<file path="config.mk">
export PLATFORM = asap7
export DESIGN_NAME = idex_hazard_unit
export DESIGN_NICKNAME = d
export VERILOG_FILES = /design/src/rtl/idex_hazard_unit.sv
export SDC_FILE = /design/constraint.sdc
export NUM_CORES = 1
export LEC_CHECK = 0
export ABC_AREA = 1
export BUFFER_PORTS_ARGS = -buffer_cell BUFx2_ASAP7_75t_R
export CAP_MARGIN = 20
export CORE_MARGIN = 1.2
export CORE_UTILIZATION = 55
export CORNER = TC
export DETAILED_ROUTE_END_ITERATION = 7
export GPL_TIMING_DRIVEN = 0
export PLACE_DENSITY = 0.75
export SLEW_MARGIN = 15
export SYNTH_ARGS = -nofsm -noshare
export SYNTH_HDL_FRONTEND = slang
export SYNTH_SLANG_ARGS = --single-unit
export TNS_END_PERCENT = 100
</file>
<file path="constraint.sdc">
# times in ps, capacitances in fF
create_clock -name clk_IDEX -period 360 [get_ports clk_IDEX]
set_input_delay 18 -clock clk_IDEX [delete_from_list [all_inputs] [get_ports clk_IDEX]]
set_output_delay 18 -clock clk_IDEX [all_outputs]
set_load 1 [all_outputs]
</file>
<file path="src/rtl/idex_hazard_unit.sv">
// ID/EX hazard controller: shadow scoreboard of in-flight writers, RAW stall,
// EX-redirect squash, and saturating stall/flush performance counters.
module idex_hazard_unit #(
    parameter int WB_BYPASS = 1,
    parameter int CNT_W     = 16
) (
    input  logic             clk_IDEX,
    input  logic             rst_IDEX,
    input  logic             valid_ID,
    input  logic [4:0]       Rs1_addr_ID,
    input  logic [4:0]       Rs2_addr_ID,
    input  logic             Rs1_used_ID,
    input  logic             Rs2_used_ID,
    input  logic [4:0]       Rd_addr_ID,
    input  logic             RegWrite_ID,
    input  logic             redirect_EX,
    output logic             en_PC,
    output logic             en_IFID,
    output logic             en_IDEX,
    output logic             bubble_IDEX,
    output logic             flush_IFID,
    output logic [1:0]       hazard_src,
    output logic [CNT_W-1:0] stall_cnt,
    output logic [CNT_W-1:0] flush_cnt
);
    // WB entry only participates when the regfile cannot bypass a same-cycle write
    localparam int NCMP = (WB_BYPASS != 0) ? 2 : 3;

    logic [2:0]      sb_v;
    logic [2:0][4:0] sb_rd;
    logic [2:0]      hit;
    logic            stall;

    genvar k;
    generate
        for (k = 0; k < 3; k++) begin : g_cmp
            assign hit[k] = (k < NCMP) & sb_v[k] &
                ((Rs1_used_ID & (Rs1_addr_ID != 5'd0) & (sb_rd[k] == Rs1_addr_ID)) |
                 (Rs2_used_ID & (Rs2_addr_ID != 5'd0) & (sb_rd[k] == Rs2_addr_ID)));
        end
    endgenerate

    assign stall   = valid_ID & (|hit) & ~redirect_EX;
    assign en_IDEX = 1'b1;

    always_comb begin
        en_PC       = 1'b1;
        en_IFID     = 1'b1;
        bubble_IDEX = 1'b0;
        flush_IFID  = 1'b0;
        hazard_src  = 2'd0;
        if (!rst_IDEX) begin
            if (redirect_EX) begin
                flush_IFID  = 1'b1;
                bubble_IDEX = 1'b1;
            end else if (stall) begin
                en_PC       = 1'b0;
                en_IFID     = 1'b0;
                bubble_IDEX = 1'b1;
                if (hit[0])      hazard_src = 2'd1;
                else if (hit[1]) hazard_src = 2'd2;
                else             hazard_src = 2'd3;
            end
        end
    end

    // Shifts every cycle; a bubble or squashed ID slot enters as an invalid entry
    always_ff @(posedge clk_IDEX or posedge rst_IDEX) begin
        if (rst_IDEX) begin
            sb_v  <= '0;
            sb_rd <= '0;
        end else begin
            sb_v[2]  <= sb_v[1];
            sb_rd[2] <= sb_rd[1];
            sb_v[1]  <= sb_v[0];
            sb_rd[1] <= sb_rd[0];
            sb_v[0]  <= valid_ID & RegWrite_ID & (Rd_addr_ID != 5'd0) & ~bubble_IDEX;
            sb_rd[0] <= Rd_addr_ID;
        end
    end

    always_ff @(posedge clk_IDEX or posedge rst_IDEX) begin
        if (rst_IDEX) begin
            stall_cnt <= '0;
            flush_cnt <= '0;
        end else begin
            if (stall && (stall_cnt != '1))
                stall_cnt <= stall_cnt + CNT_W'(1);
            if (redirect_EX && (flush_cnt != '1))
                flush_cnt <= flush_cnt + CNT_W'(1);
        end
    end
endmodule

</file>
Word-level counts from Yosys, hierarchy flattened
Index checks and enable logic that the tools add are counted.
Widths: inputs -> output; s select.

cells by class
  add/subtract/negate cells = 2
  equality and inequality tests = 6
  mux-type cells = 13
  bitwise gates (word level) = 17
  reductions and logical operators = 6

operators with widths
  operator               count
  $add 16x1->16 const B  2
  $ne 16x16->1 const B   2
  $eq 5x5->1             4
  $reduce_bool 5->1      3
  $and 1x1->1            13
  $mux 1                 9
  $mux 2                 4
  $logic_and 1x1->1      2
  $not 1->1              2
  $or 1x1->1             2
  $reduce_or 2->1        1

storage, ports and cells
  bits in registers = 44
  bits of input ports = 22
  word-level logic and storage cells = 49

Logic depth before layout (Yosys ltp)
Gate-level depths: netlist of run 1.

  word-level depth = 13
  depth in mapped cells = 11
  gate-level depth less buffers = 9

Worst setup path after synthesis of run 1
No wires, ideal clock.

  kind = reg-to-reg
  from = reg flush_cnt[0]
  to = reg flush_cnt[1]
  library setup time = 23.9 ps
  arrival = 278.5 ps
  setup slack = 57.6 ps
  cell stages (with the launch flop) = 10
  path buffers = 1
  period minus slack after synthesis = 302.4 ps
  cell sequence = DFFASRHQNx1 -> NOR2x2 -> AND3x2 -> AND2x4 -> NAND2x2 -> NOR2x2 -> AO21x2 -> BUFx12f -> NOR2x2 -> XOR2x1

between the ends
  cells in the longest elaborated chain, start to end = 2
  elaborated cells between the ends (all ways) = 3
  those cells by class = add/sub (1); eq/ne (1); reduce/logical (1)

ends and longest elaborated chain
  element                                                line  source
  from (decl)                                            24    output logic [CNT_W-1:0] flush_cnt
  from (signal assigned)                                 90    flush_cnt <= flush_cnt + CNT_W'(1);
  branches (longest 2 deep; another with $add 16x1->16)  -

Several ways; the timed one is not identified.
A chain may end at the register's enable or synchronous reset.

Worst setup path after layout of run 1
  from = reg sb_rd[1] in the netlist's numbering
  to = out en_PC

between the ends
  cells in the longest elaborated chain, start to end = 10
  elaborated cells between the ends (all ways) = 12
  those cells by class = eq/ne (2); mux (3); bitwise (6); reduce/logical (1)

ends and longest elaborated chain
  element                         line    source
  from (decl)                     30      logic [2:0][4:0] sb_rd;
  $eq 5x5->1 (on tied branches)   38, 39
  $and 1x1->1 (on tied branches)  38, 39
  $or 1x1->1 *                    38      ((Rs1_used_ID & (Rs1_addr_ID != 5'd0) & (sb_rd[k] == Rs1_addr_ID)) |
  $and 1x1->1 *                   37      assign hit[k] = (k < NCMP) & sb_v[k] &
  $reduce_or 2->1 *               43      assign stall = valid_ID & (|hit) & ~redirect_EX;
  $and 1x1->1 * (2 in a row)      43
  $mux 1 *                        56      end else if (stall) begin
  $mux 1 *                        53      if (redirect_EX) begin
  $mux 1 *                        52      if (!rst_IDEX) begin
  to (decl)                       17      output logic en_PC,

Every way passes the cells marked *; elsewhere a longest branch is shown, timed or not.

==> impl_metrics.py, run 1 <==
metrics = {
    "status": {
        "status": "completed",
    },
    "critical_path": {
        "required_ps": 342,
        "crit_type": "reg2out",
        "start_kind": "flip-flop",
        "crit_path_max_fanout": 3,
        "ff2ff_setup_slack_ps": 33,
        "end_kind": "primary output",
        "cp_data_arrival_time_ps": 318,
    },
    "clock_network": {
        "numCtsBuffers": 5,
        "ctsResizeCount": 0,
        "root_buffer": "BUFx2",
        "clk_pin_slew_ps": 41,
        "cts_tree": "built",
        "cts_buffer_depth": 2,
        "clkSinkCount": 44,
        "htreeDepth": 2,
        "insertion_delay_ps": 55,
    },
    "logic_synthesis": {
        "syn_area_sq_um": 47.6,
        "yosys.cell_types.count": 34,
        "synth_top_area_frac": 0.351,
        "avgSynthCellArea_sq_um": 0.148,
        "ys_seq_elements": 44,
        "yosysSeqAreaShare": 0.351,
        "yosysTopAreaCell": "DFFASRHQNx1",
        "synthCells": 321,
        "yosys-top-cells-count": "DFFASRHQNx1, INVx1, OAI21x1",
        "synth.most_common_cell": "DFFASRHQNx1",
        "synth.area.top_cells": "DFFASRHQNx1, OAI21x1, XOR2x2",
        "ys.flop_type": "DFFASRHQNx1",
        "yosys_warnings": 1,
        "synth_async_sr_flop_share": 1.00,
    },
    "sta": {
        "setup_tns_ps": 0,
        "fin_crit_sh": 0.934,
        "finalCriticalPeriod_ps": 336,
        "hold_viol": 0,
        "drv_slew": 0,
        "setup_viol": 0,
        "fin_hold_ws_ps": 1.12,
        "worst_pin_slew_ps": 112,
        "clock.fmax_ghz": 2.97,
        "rsz0062_at_grt": "false",
        "slew_headroom": 0.649,
        "finalClockSkew_ps": 6.21,
    },
    "pwr": {
        "comb_power_share": 0.400,
        "peakVddDrop_mv": 2.54,
        "p_leak_uw": 0.0432,
        "p_per_area_mw_per_mm2": 6080,
        "intPower_uw": 216,
        "p_clk_frac": 0.178,
        "total_power_uw": 353,
        "swShare": 0.387,
        "pwr-share-seq": 0.421,
        "power_switching_uw": 137,
    },
    "global_route": {
        "globalRoute.busiestLayer": "M2",
        "track_usage": 0.0749,
        "grt_use_m3": 0.155,
        "grt_pass1_wl_microns": 1350,
        "grt_max_degree": 27,
        "grt-ovfl-total": 0,
        "use_m4": 0.0275,
        "grt_pass1_vias": 3011,
        "use_m2": 0.161,
    },
    "routing": {
        "first_pass_iters": 4,
        "vias": 2980,
        "wl_microns": 805,
        "via_per_inst": 5.75,
        "dr.first_iter.drc_count": 29,
        "drtAntennaViolNets": 0,
        "detail_route.wl_per_cell_microns": 1.55,
        "drc_errors": 0,
    },
    "cells_and_area": {
        "area_growth_pct": 22.1,
        "fin_nets": 474,
        "drive_gt1_frac": 0.403,
        "layout.cells.non_filler": 518,
        "antennaDiodeCount": 0,
    },
    "job": {
        "maxCapViolCount": 0,
    },
    "hold_path": {
        "hp-class": "in2async",
    },
    "die": {
        "initial_core_util": 0.578,
        "die_y_microns": 11.7,
        "dieArea_sq_um": 137,
        "rows": 33,
        "io_pins": 61,
        "die_width_microns": 11.7,
        "core-area_sq_um": 82.3,
    },
    "placement": {
        "hpwlAfterDp_microns": 640,
        "post-place-cells": 488,
        "io_buffers": 56,
        "gp_congestion": 0.535,
    },
}
-- worst max-delay path: stages (launching register included) --
cell and delay, ps:
DFFASRHQNx1 83, XOR2x1 33, AND3x4 29, INVx1 10, NOR2x1 12, OAI21x1 16, AOI21x1 19, NAND2x2 17
BUFx2 24, BUFx2 18
-- state kept, by name, indices dropped and copies added (netlist names) --
register   count
flush_cnt     16
stall_cnt     16
sb_rd         10
sb_v           2
-- power groups by stage --
stage                     Clock [uW]  Sequential [uW]  Combinational (uW)
final                           63.0              149                 141
after CTS                       64.8              149                 142
after floorplan                    0              151                 106
after global routing            68.5              150                 149
after detailed placement           0              153                 138
after global placement             0              153                 135
-- metal layers --
| metal | share of wire | wire length [microns] |
|---|---|---|
| M7 | 0 | 0 |
| M4 | 0.091 | 73 |
| M6 | 0 | 0 |
| M3 | 0.50 | 400 |
| M5 | 0.048 | 39 |
| M2 | 0.36 | 291 |
-- kinds of logic (layout without fill, tap and decap cells) --
family | Yosys count | in the layout | share of synthesized area
buf+inv | 69 | 156 | 0.0907
flops | 44 | 44 | 0.351
other cells | 1 | 45 | 0.000919
xor+xnor | 52 | 52 | 0.178
compound gates | 52 | 52 | 0.130
simple gates | 103 | 103 | 0.249
-- placed cells by master, fill, tap and decap left out, types with 2 or more instances in the layout --
cell type,synthesis,routed
BUFx12f,2,2
NOR2x2,10,10
NOR2x1,27,27
INVx2,15,16
AND2x2,4,4
AND3x1,5,5
INVx1,43,42
XOR2x1,7,7
NAND3x1,10,10
BUFx3,0,3
XNOR2x1,3,3
BUFx4f,2,2
BUFx2,3,84
XNOR2x2,13,13
AOI21x1,8,8
BUFx6f,4,4
OAI21x1,40,40
INVx3,0,2
TIEHIx1,1,45
NOR3x1,8,8
DFFASRHQNx1,44,44
NAND2x1,26,26
NAND2x2,5,5
XOR2x2,29,29
-- worst paths after layout --
path                               start            end  cells after the start
setup / recovery                sb_rd[1]          en_PC                      9
hold / removal                  rst_IDEX       sb_rd[7]                      3
setup reg to reg                sb_rd[1]   stall_cnt[4]                      9
hold reg to reg            stall_cnt[15]  stall_cnt[15]                      1
max in group asynchronous       rst_IDEX   flush_cnt[5]                      4
min in group clk_IDEX      Rd_addr_ID[3]       sb_rd[3]                      4
-- area by class of cell --
| type | count | area [sq um] |
|---|---|---|
| fillers | 452 | 24.2 |
| tie cells | 45 | 1.97 |
| well taps | 66 | 1.92 |
| repair buffers | 80 | 6.12 |
| clock buffers | 5 | 0.365 |
| plain buffers | 11 | 1.56 |
| clock inverters | 2 | 0.146 |
| inverters | 58 | 2.77 |
| multi-input cells | 207 | 26.5 |
| flip-flops and latches | 44 | 16.7 |
-- timing repair --
item                                    4_1_cts  5_1_grt
endpoints found under the setup margin        3        0
setup buffers                                 3        0
hold buffers                                 20        0
hold endpoints to repair                     25        0
-- per-stage QoR --
step	setup WS [ps]	utilization	instance area [sq um]
2_1_floorplan	57.6	-	49.5
3_3_place_gp	35.4	0.675	55.5
3_5_place_dp	38.7	0.679	55.8
4_1_cts	22.0	0.706	58.1
5_1_grt	8.90	0.706	58.1
6_report	23.6	0.706	58.1
Power figures use the tool's default switching activity.
==> inputs of run 2 (changes only) <==
- ABC_AREA: 1 -> default
- PLACE_DENSITY: 0.75 -> 0.78
==> run 2 against run 1 <==
Effect of this change: highest routed layer unchanged; wire length is 18% lower; cell area decreased by 21%; power rose by 26%; largest power group unchanged; critical endpoint is now hazard_src[1]; clock-buffer cell count is 3 higher; utilization grew 6.7 points.
==> impl_metrics.py, run 2 <==
metrics = {
    "routing": {
        "dr.first_iter.drc_count": 81,
        "detail_route.wl_per_cell_microns": 1.59,
        "via_per_inst": 6.05,
        "vias": 2509,
        "wl_microns": 658,
        "first_pass_iters": 4,
        "drtAntennaViolNets": 0,
        "drc_errors": 0,
    },
    "placement": {
        "gp_congestion": 0.594,
        "hpwlAfterDp_microns": 515,
        "io_buffers": 59,
    },
    "global_route": {
        "track_usage": 0.0795,
        "grt_pass1_vias": 2407,
        "grt_pass1_wl_microns": 1120,
        "grt_max_degree": 27,
        "grt-ovfl-total": 0,
    },
    "sta": {
        "slew_headroom": 0.643,
        "drv_slew": 0,
        "clock.fmax_ghz": 2.86,
        "fin_crit_sh": 0.970,
        "worst_pin_slew_ps": 114,
        "hold_viol": 0,
        "finalCriticalPeriod_ps": 349,
        "setup_tns_ps": 0,
        "rsz0062_at_grt": "false",
        "setup_viol": 0,
        "finalClockSkew_ps": 5.78,
    },
    "logic_synthesis": {
        "synth.area.top_cells": "DFFASRHQNx1, XOR2x2, XNOR2x2",
        "yosys_warnings": 1,
        "syn_area_sq_um": 34.3,
        "synthCells": 218,
        "synth_async_sr_flop_share": 1.00,
        "avgSynthCellArea_sq_um": 0.157,
        "yosys.cell_types.count": 29,
        "synth_top_area_frac": 0.487,
        "synth.most_common_cell": "INVx1",
        "ys_seq_elements": 44,
        "yosys-top-cells-count": "INVx1, DFFASRHQNx1, XOR2x2",
        "yosysSeqAreaShare": 0.487,
        "ys.flop_type": "DFFASRHQNx1",
        "yosysTopAreaCell": "DFFASRHQNx1",
    },
    "cells_and_area": {
        "area_growth_pct": 33.4,
        "final_common_cell": "BUFx2",
        "final_cell_mix": "BUFx2, INVx1, TIEHIx1, DFFASRHQNx1, XOR2x2",
        "drive_gt1_frac": 0.423,
        "top_regs": "flush_cnt x16, stall_cnt x16, sb_rd x10",
        "final_core_util": 0.773,
        "antennaDiodeCount": 0,
        "fin_nets": 380,
    },
    "pwr": {
        "p_leak_uw": 0.0355,
        "peakVddDrop_mv": 2.41,
        "p_per_area_mw_per_mm2": 9740,
    },
    "die": {
        "rows": 28,
        "dieArea_sq_um": 106,
        "core-area_sq_um": 59.2,
        "initial_core_util": 0.579,
        "io_pins": 61,
        "die_y_microns": 10.3,
        "die_width_microns": 10.3,
    },
    "critical_path": {
        "r2r-start": "stall_cnt[1]",
        "cp_slowest_cell": "DFFASRHQNx1",
        "crit_path_max_fanout": 6,
        "required_ps": 342,
        "cp_data_arrival_time_ps": 331,
        "worstPathCellList": "XOR2x2 > AND5x1 > AOI22x1 > OAI22x1 > BUFx6f > OA211x2 > BUFx3",
        "end_kind": "primary output",
        "start_kind": "flip-flop",
        "rr_worst_depth": 6,
        "slowest_delay_ps": 78,
        "crit_type": "reg2out",
        "r2r_end": "stall_cnt[9]",
        "ff2ff_setup_slack_ps": 14,
    },
    "job": {
        "maxCapViolCount": 0,
    },
    "hold_path": {
        "worstHoldPathCells": 4,
        "hp-class": "in2reg",
        "hp-start": "Rd_addr_ID[3]",
        "whs_endpoint": "sb_rd[3]",
    },
    "clock_network": {
        "clkSinkCount": 44,
        "clk_pin_slew_ps": 40,
        "numCtsBuffers": 5,
        "cts_buffer_depth": 2,
        "insertion_delay_ps": 56,
        "root_buffer": "BUFx2",
        "cts_tree": "built",
        "htreeDepth": 2,
    },
    "status": {
        "status": "completed",
    },
}
## run 2: cell types whose count changed in the layout (fill, tap and decap cells not counted), moves of 8 or more
cell,change
OAI21x1,-34
NAND2x1,-23
NOR2x1,-20
INVx2,-15
NAND3x1,-10
NOR2x2,-10
OR3x1,+10
XOR2x2,-9
NOR3x1,-8
## run 2: how the worst max path moves through the flow
stage                      start             to  depth (start not counted)
CTS                     sb_rd[0]          en_PC                          8
finish                  sb_rd[0]  hazard_src[1]                          7
global placement        sb_rd[0]   stall_cnt[7]                          7
detailed placement      sb_rd[0]   stall_cnt[2]                          7
floorplan           stall_cnt[1]   stall_cnt[3]                          6
global route            sb_rd[0]  hazard_src[1]                          7
## run 2: worst max-delay path, delay by kind of cell, from the launching register on
family / cells / cell delay (ps)
compound gates: 3 / 68
buf+inv: 2 / 43
xor+xnor: 1 / 41
flops: 1 / 78
simple gates: 1 / 43
## run 2: final cells by class
| type | instances | area, sq um |
|---|---|---|
| sequential | 44 | 16.7 |
| buffer | 3 | 0.365 |
| timing repair buffer | 90 | 6.90 |
| tap | 56 | 1.63 |
| fill | 301 | 13.5 |
| clock buffer | 8 | 0.948 |
| multi-input combinational | 122 | 15.2 |
| inverter | 47 | 2.07 |
| tie | 45 | 1.97 |
## run 2: through the flow
stage / area (sq um) / hold slack [ps] / power [uW] / setup slack [ps] / cells
after floorplan: 36.2 / 7.62 / 306 / 35.6 / 262
after global placement: 42.1 / 24.5 / 350 / 17.8 / 377
after detailed placement: 42.4 / 24.7 / 353 / 13.3 / 378
after CTS: 45.3 / 6.25 / 446 / 0.979 / 411
after global routing: 45.7 / 5.80 / 462 / 0.558 / 415
final: 45.7 / 9.17 / 446 / 10.9 / 415
## run 2: cells by family after synthesis
kind of cell / Yosys count / synth area share
other cells: 1 / 0.00128
simple gates: 62 / 0.178
buf+inv: 51 / 0.0710
compound gates: 17 / 0.0578
flops: 44 / 0.487
xor+xnor: 43 / 0.205
## run 2: routing by layer
metal / vias up / wire length, microns / global-route usage
M3: 176 / 324 / 0.163
M2: 1365 / 229 / 0.163
M6: 0 / 0 / 0
M1: 924 / - / -
M7: - / 0 / 0
M4: 44 / 64 / 0.0283
M5: 0 / 39 / 0.0339
## run 2: repair_timing
item	CTS	global route
setup buffers	4	5
endpoints found under the hold margin	30	0
pin swaps	3	4
endpoints found under the setup margin	4	3
hold buffers	21	0
resized for setup	1	2
## run 2: report_power, final
| group | switching, uW | total (uW) | internal (uW) |
|---|---|---|---|
| Combinational | 70.9 | 158 | 87.3 |
| Sequential | 34.4 | 195 | 161 |
| Clock | 45.9 | 92.5 | 46.6 |
==> inputs of run 3 (changes only) <==
- BUFFER_PORTS_ARGS: -buffer_cell BUFx2_ASAP7_75t_R -> -buffer_cell BUFx4_ASAP7_75t_R
==> run 3 against run 2 <==
Effect of this change: die area did not move; hold slack worse by 3.4 ps; wire length decreased by 0.61%; clock skew is 0.46 ps higher; power grew 4.1%; register-to-register slack lost 5 ps; via count shrank 1.4%; clock power fell by 1%; global-route usage is 0.11 points lower; clock-buffer cell count did not move; critical path type unchanged; critical endpoint is now hazard_src[0].
==> impl_metrics.py, run 3 (synthesized netlist as in run 2, its figures left out) <==
metrics = {
    "clock_network": {
        "root_buffer": "BUFx2",
        "insertion_delay_ps": 56,
        "cts_buffer_depth": 2,
        "clk_pin_slew_ps": 38,
        "clkSinkCount": 44,
        "numCtsBuffers": 5,
        "cts_tree": "built",
        "htreeDepth": 2,
    },
    "global_route": {
        "track_usage": 0.0784,
        "grt_pass1_vias": 2438,
        "grt_pass1_wl_microns": 1100,
        "grt_max_degree": 27,
        "grt-ovfl-total": 0,
    },
    "sta": {
        "setup_viol": 0,
        "slew_headroom": 0.640,
        "finalCriticalPeriod_ps": 352,
        "clock.fmax_ghz": 2.84,
        "worst_pin_slew_ps": 115,
        "setup_tns_ps": 0,
        "finalClockSkew_ps": 6.24,
        "fin_hold_ws_ps": 5.76,
        "rsz0062_at_grt": "true",
        "fin_crit_sh": 0.977,
        "drv_slew": 0,
        "hold_viol": 0,
    },
    "critical_path": {
        "start_kind": "flip-flop",
        "worstPathCellList": "XOR2x2 > AND5x2 > AOI22x1 > BUFx3 > OR5x1 > INVx1 > BUFx4",
        "required_ps": 342,
        "cp_slowest_cell": "DFFASRHQNx1",
        "end_kind": "primary output",
        "critPathBufInv": 3,
        "path_delay_family": "simple AND/OR/NAND/NOR gates",
        "cp.depth": 7,
        "ff2ff_setup_slack_ps": 10,
        "crit_type": "reg2out",
        "rr_worst_depth": 6,
        "cp_data_arrival_time_ps": 334,
        "slowest_delay_ps": 78,
        "crit_path_max_fanout": 3,
    },
    "cells_and_area": {
        "final_cell_mix": "BUFx4, INVx1, TIEHIx1, DFFASRHQNx1, BUFx2",
        "antennaDiodeCount": 0,
        "top_regs": "flush_cnt x16, stall_cnt x16, sb_rd x10",
        "fin_nets": 377,
        "area_growth_pct": 38.7,
        "final_common_cell": "BUFx4",
        "drive_gt1_frac": 0.424,
        "fillers": 286,
        "layout.cells.non_filler": 412,
    },
    "routing": {
        "via_per_inst": 6.00,
        "dr.first_iter.drc_count": 75,
        "first_pass_iters": 4,
        "vias": 2473,
        "detail_route.wl_per_cell_microns": 1.59,
        "drtAntennaViolNets": 0,
        "drc_errors": 0,
        "wl_microns": 654,
    },
    "placement": {
        "hpwlAfterDp_microns": 499,
        "post-place-cells": 378,
        "io_buffers": 59,
        "gp_congestion": 0.595,
    },
    "die": {
        "rows": 28,
        "dieArea_sq_um": 106,
        "initial_core_util": 0.579,
        "die_width_microns": 10.3,
        "core-area_sq_um": 59.2,
        "die_y_microns": 10.3,
        "io_pins": 61,
    },
    "job": {
        "maxCapViolCount": 0,
    },
    "pwr": {
        "p_per_area_mw_per_mm2": 9750,
        "peakVddDrop_mv": 2.57,
        "p_leak_uw": 0.0397,
    },
    "status": {
        "status": "completed",
    },
    "hold_path": {
        "hp-class": "in2async",
    },
}
==> run 3: cell types whose count changed in the layout (fill, tap and decap cells not counted), sizes merged <==
cell  previous run  this run
BUF            101        98
==> run 3: final timing paths <==
kind / from / end
max reg2reg: stall_cnt[1] / stall_cnt[3]
min reg2reg: sb_v[0] / sb_v[1]
max in group asynchronous: rst_IDEX / flush_cnt[4]
max: sb_rd[1] / hazard_src[0]
min: rst_IDEX / stall_cnt[1]
min in group clk_IDEX: redirect_EX / flush_cnt[0]
==> run 3: per-stage QoR <==
| step | total power [uW] | util | setup WS, ps | cell area, sq um |
|---|---|---|---|---|
| CTS | 465 | 0.797 | 0.964 | 47.2 |
| global placement | 367 | 0.741 | 17.5 | 43.9 |
| finish | 464 | 0.803 | 8.44 | 47.6 |
| floorplan | 306 | - | 35.6 | 36.2 |
| detailed placement | 371 | 0.746 | 14.9 | 44.1 |
| global route | 480 | 0.803 | -3.61 | 47.6 |
==> run 3: power by group <==
| part | switching [uW] | leakage [uW] | total, uW | internal [uW] |
|---|---|---|---|---|
| Clock | 44.8 | 0.00119 | 91.4 | 46.6 |
| Sequential | 35.4 | 0.00813 | 196 | 161 |
| Combinational | 72.1 | 0.0303 | 176 | 104 |
==> run 3: final cells by class <==
cell class / instances / area, sq um / share of cell area
buffer: 3 / 0.365 / 0.00766
clock buffer: 8 / 0.948 / 0.0199
timing repair buffer: 87 / 8.37 / 0.176
tap: 56 / 1.63 / 0.0343
tie: 45 / 1.97 / 0.0414
inverter: 47 / 2.07 / 0.0435
sequential: 44 / 16.7 / 0.351
multi-input combinational: 122 / 15.5 / 0.326
==> run 3: worst reg2reg max path, delay by kind of cell, from the launching register on <==
kind                   cells  stage delay (ps)
AND/OR/NAND/NOR            4              204
buffers and inverters      1               29
XOR/XNOR                   1               13
flip-flops                 1               84
==> run 3: layer usage <==
layer	track usage	wire (microns)	vias to the layer above
M7	0	0	-
M6	0	0	0
M1	-	-	916
M2	0.156	210	1338
M5	0.0320	36	0
M3	0.161	332	172
M4	0.0342	75	47
==> run 3: what timing repair did <==
action / CTS / global route
gates resized for setup: 4 / 1
hold endpoints to repair: 29 / 0
pin swaps: 5 / 5
setup endpoints to repair: 4 / 2
hold buffers: 20 / 0
setup buffers: 3 / 4
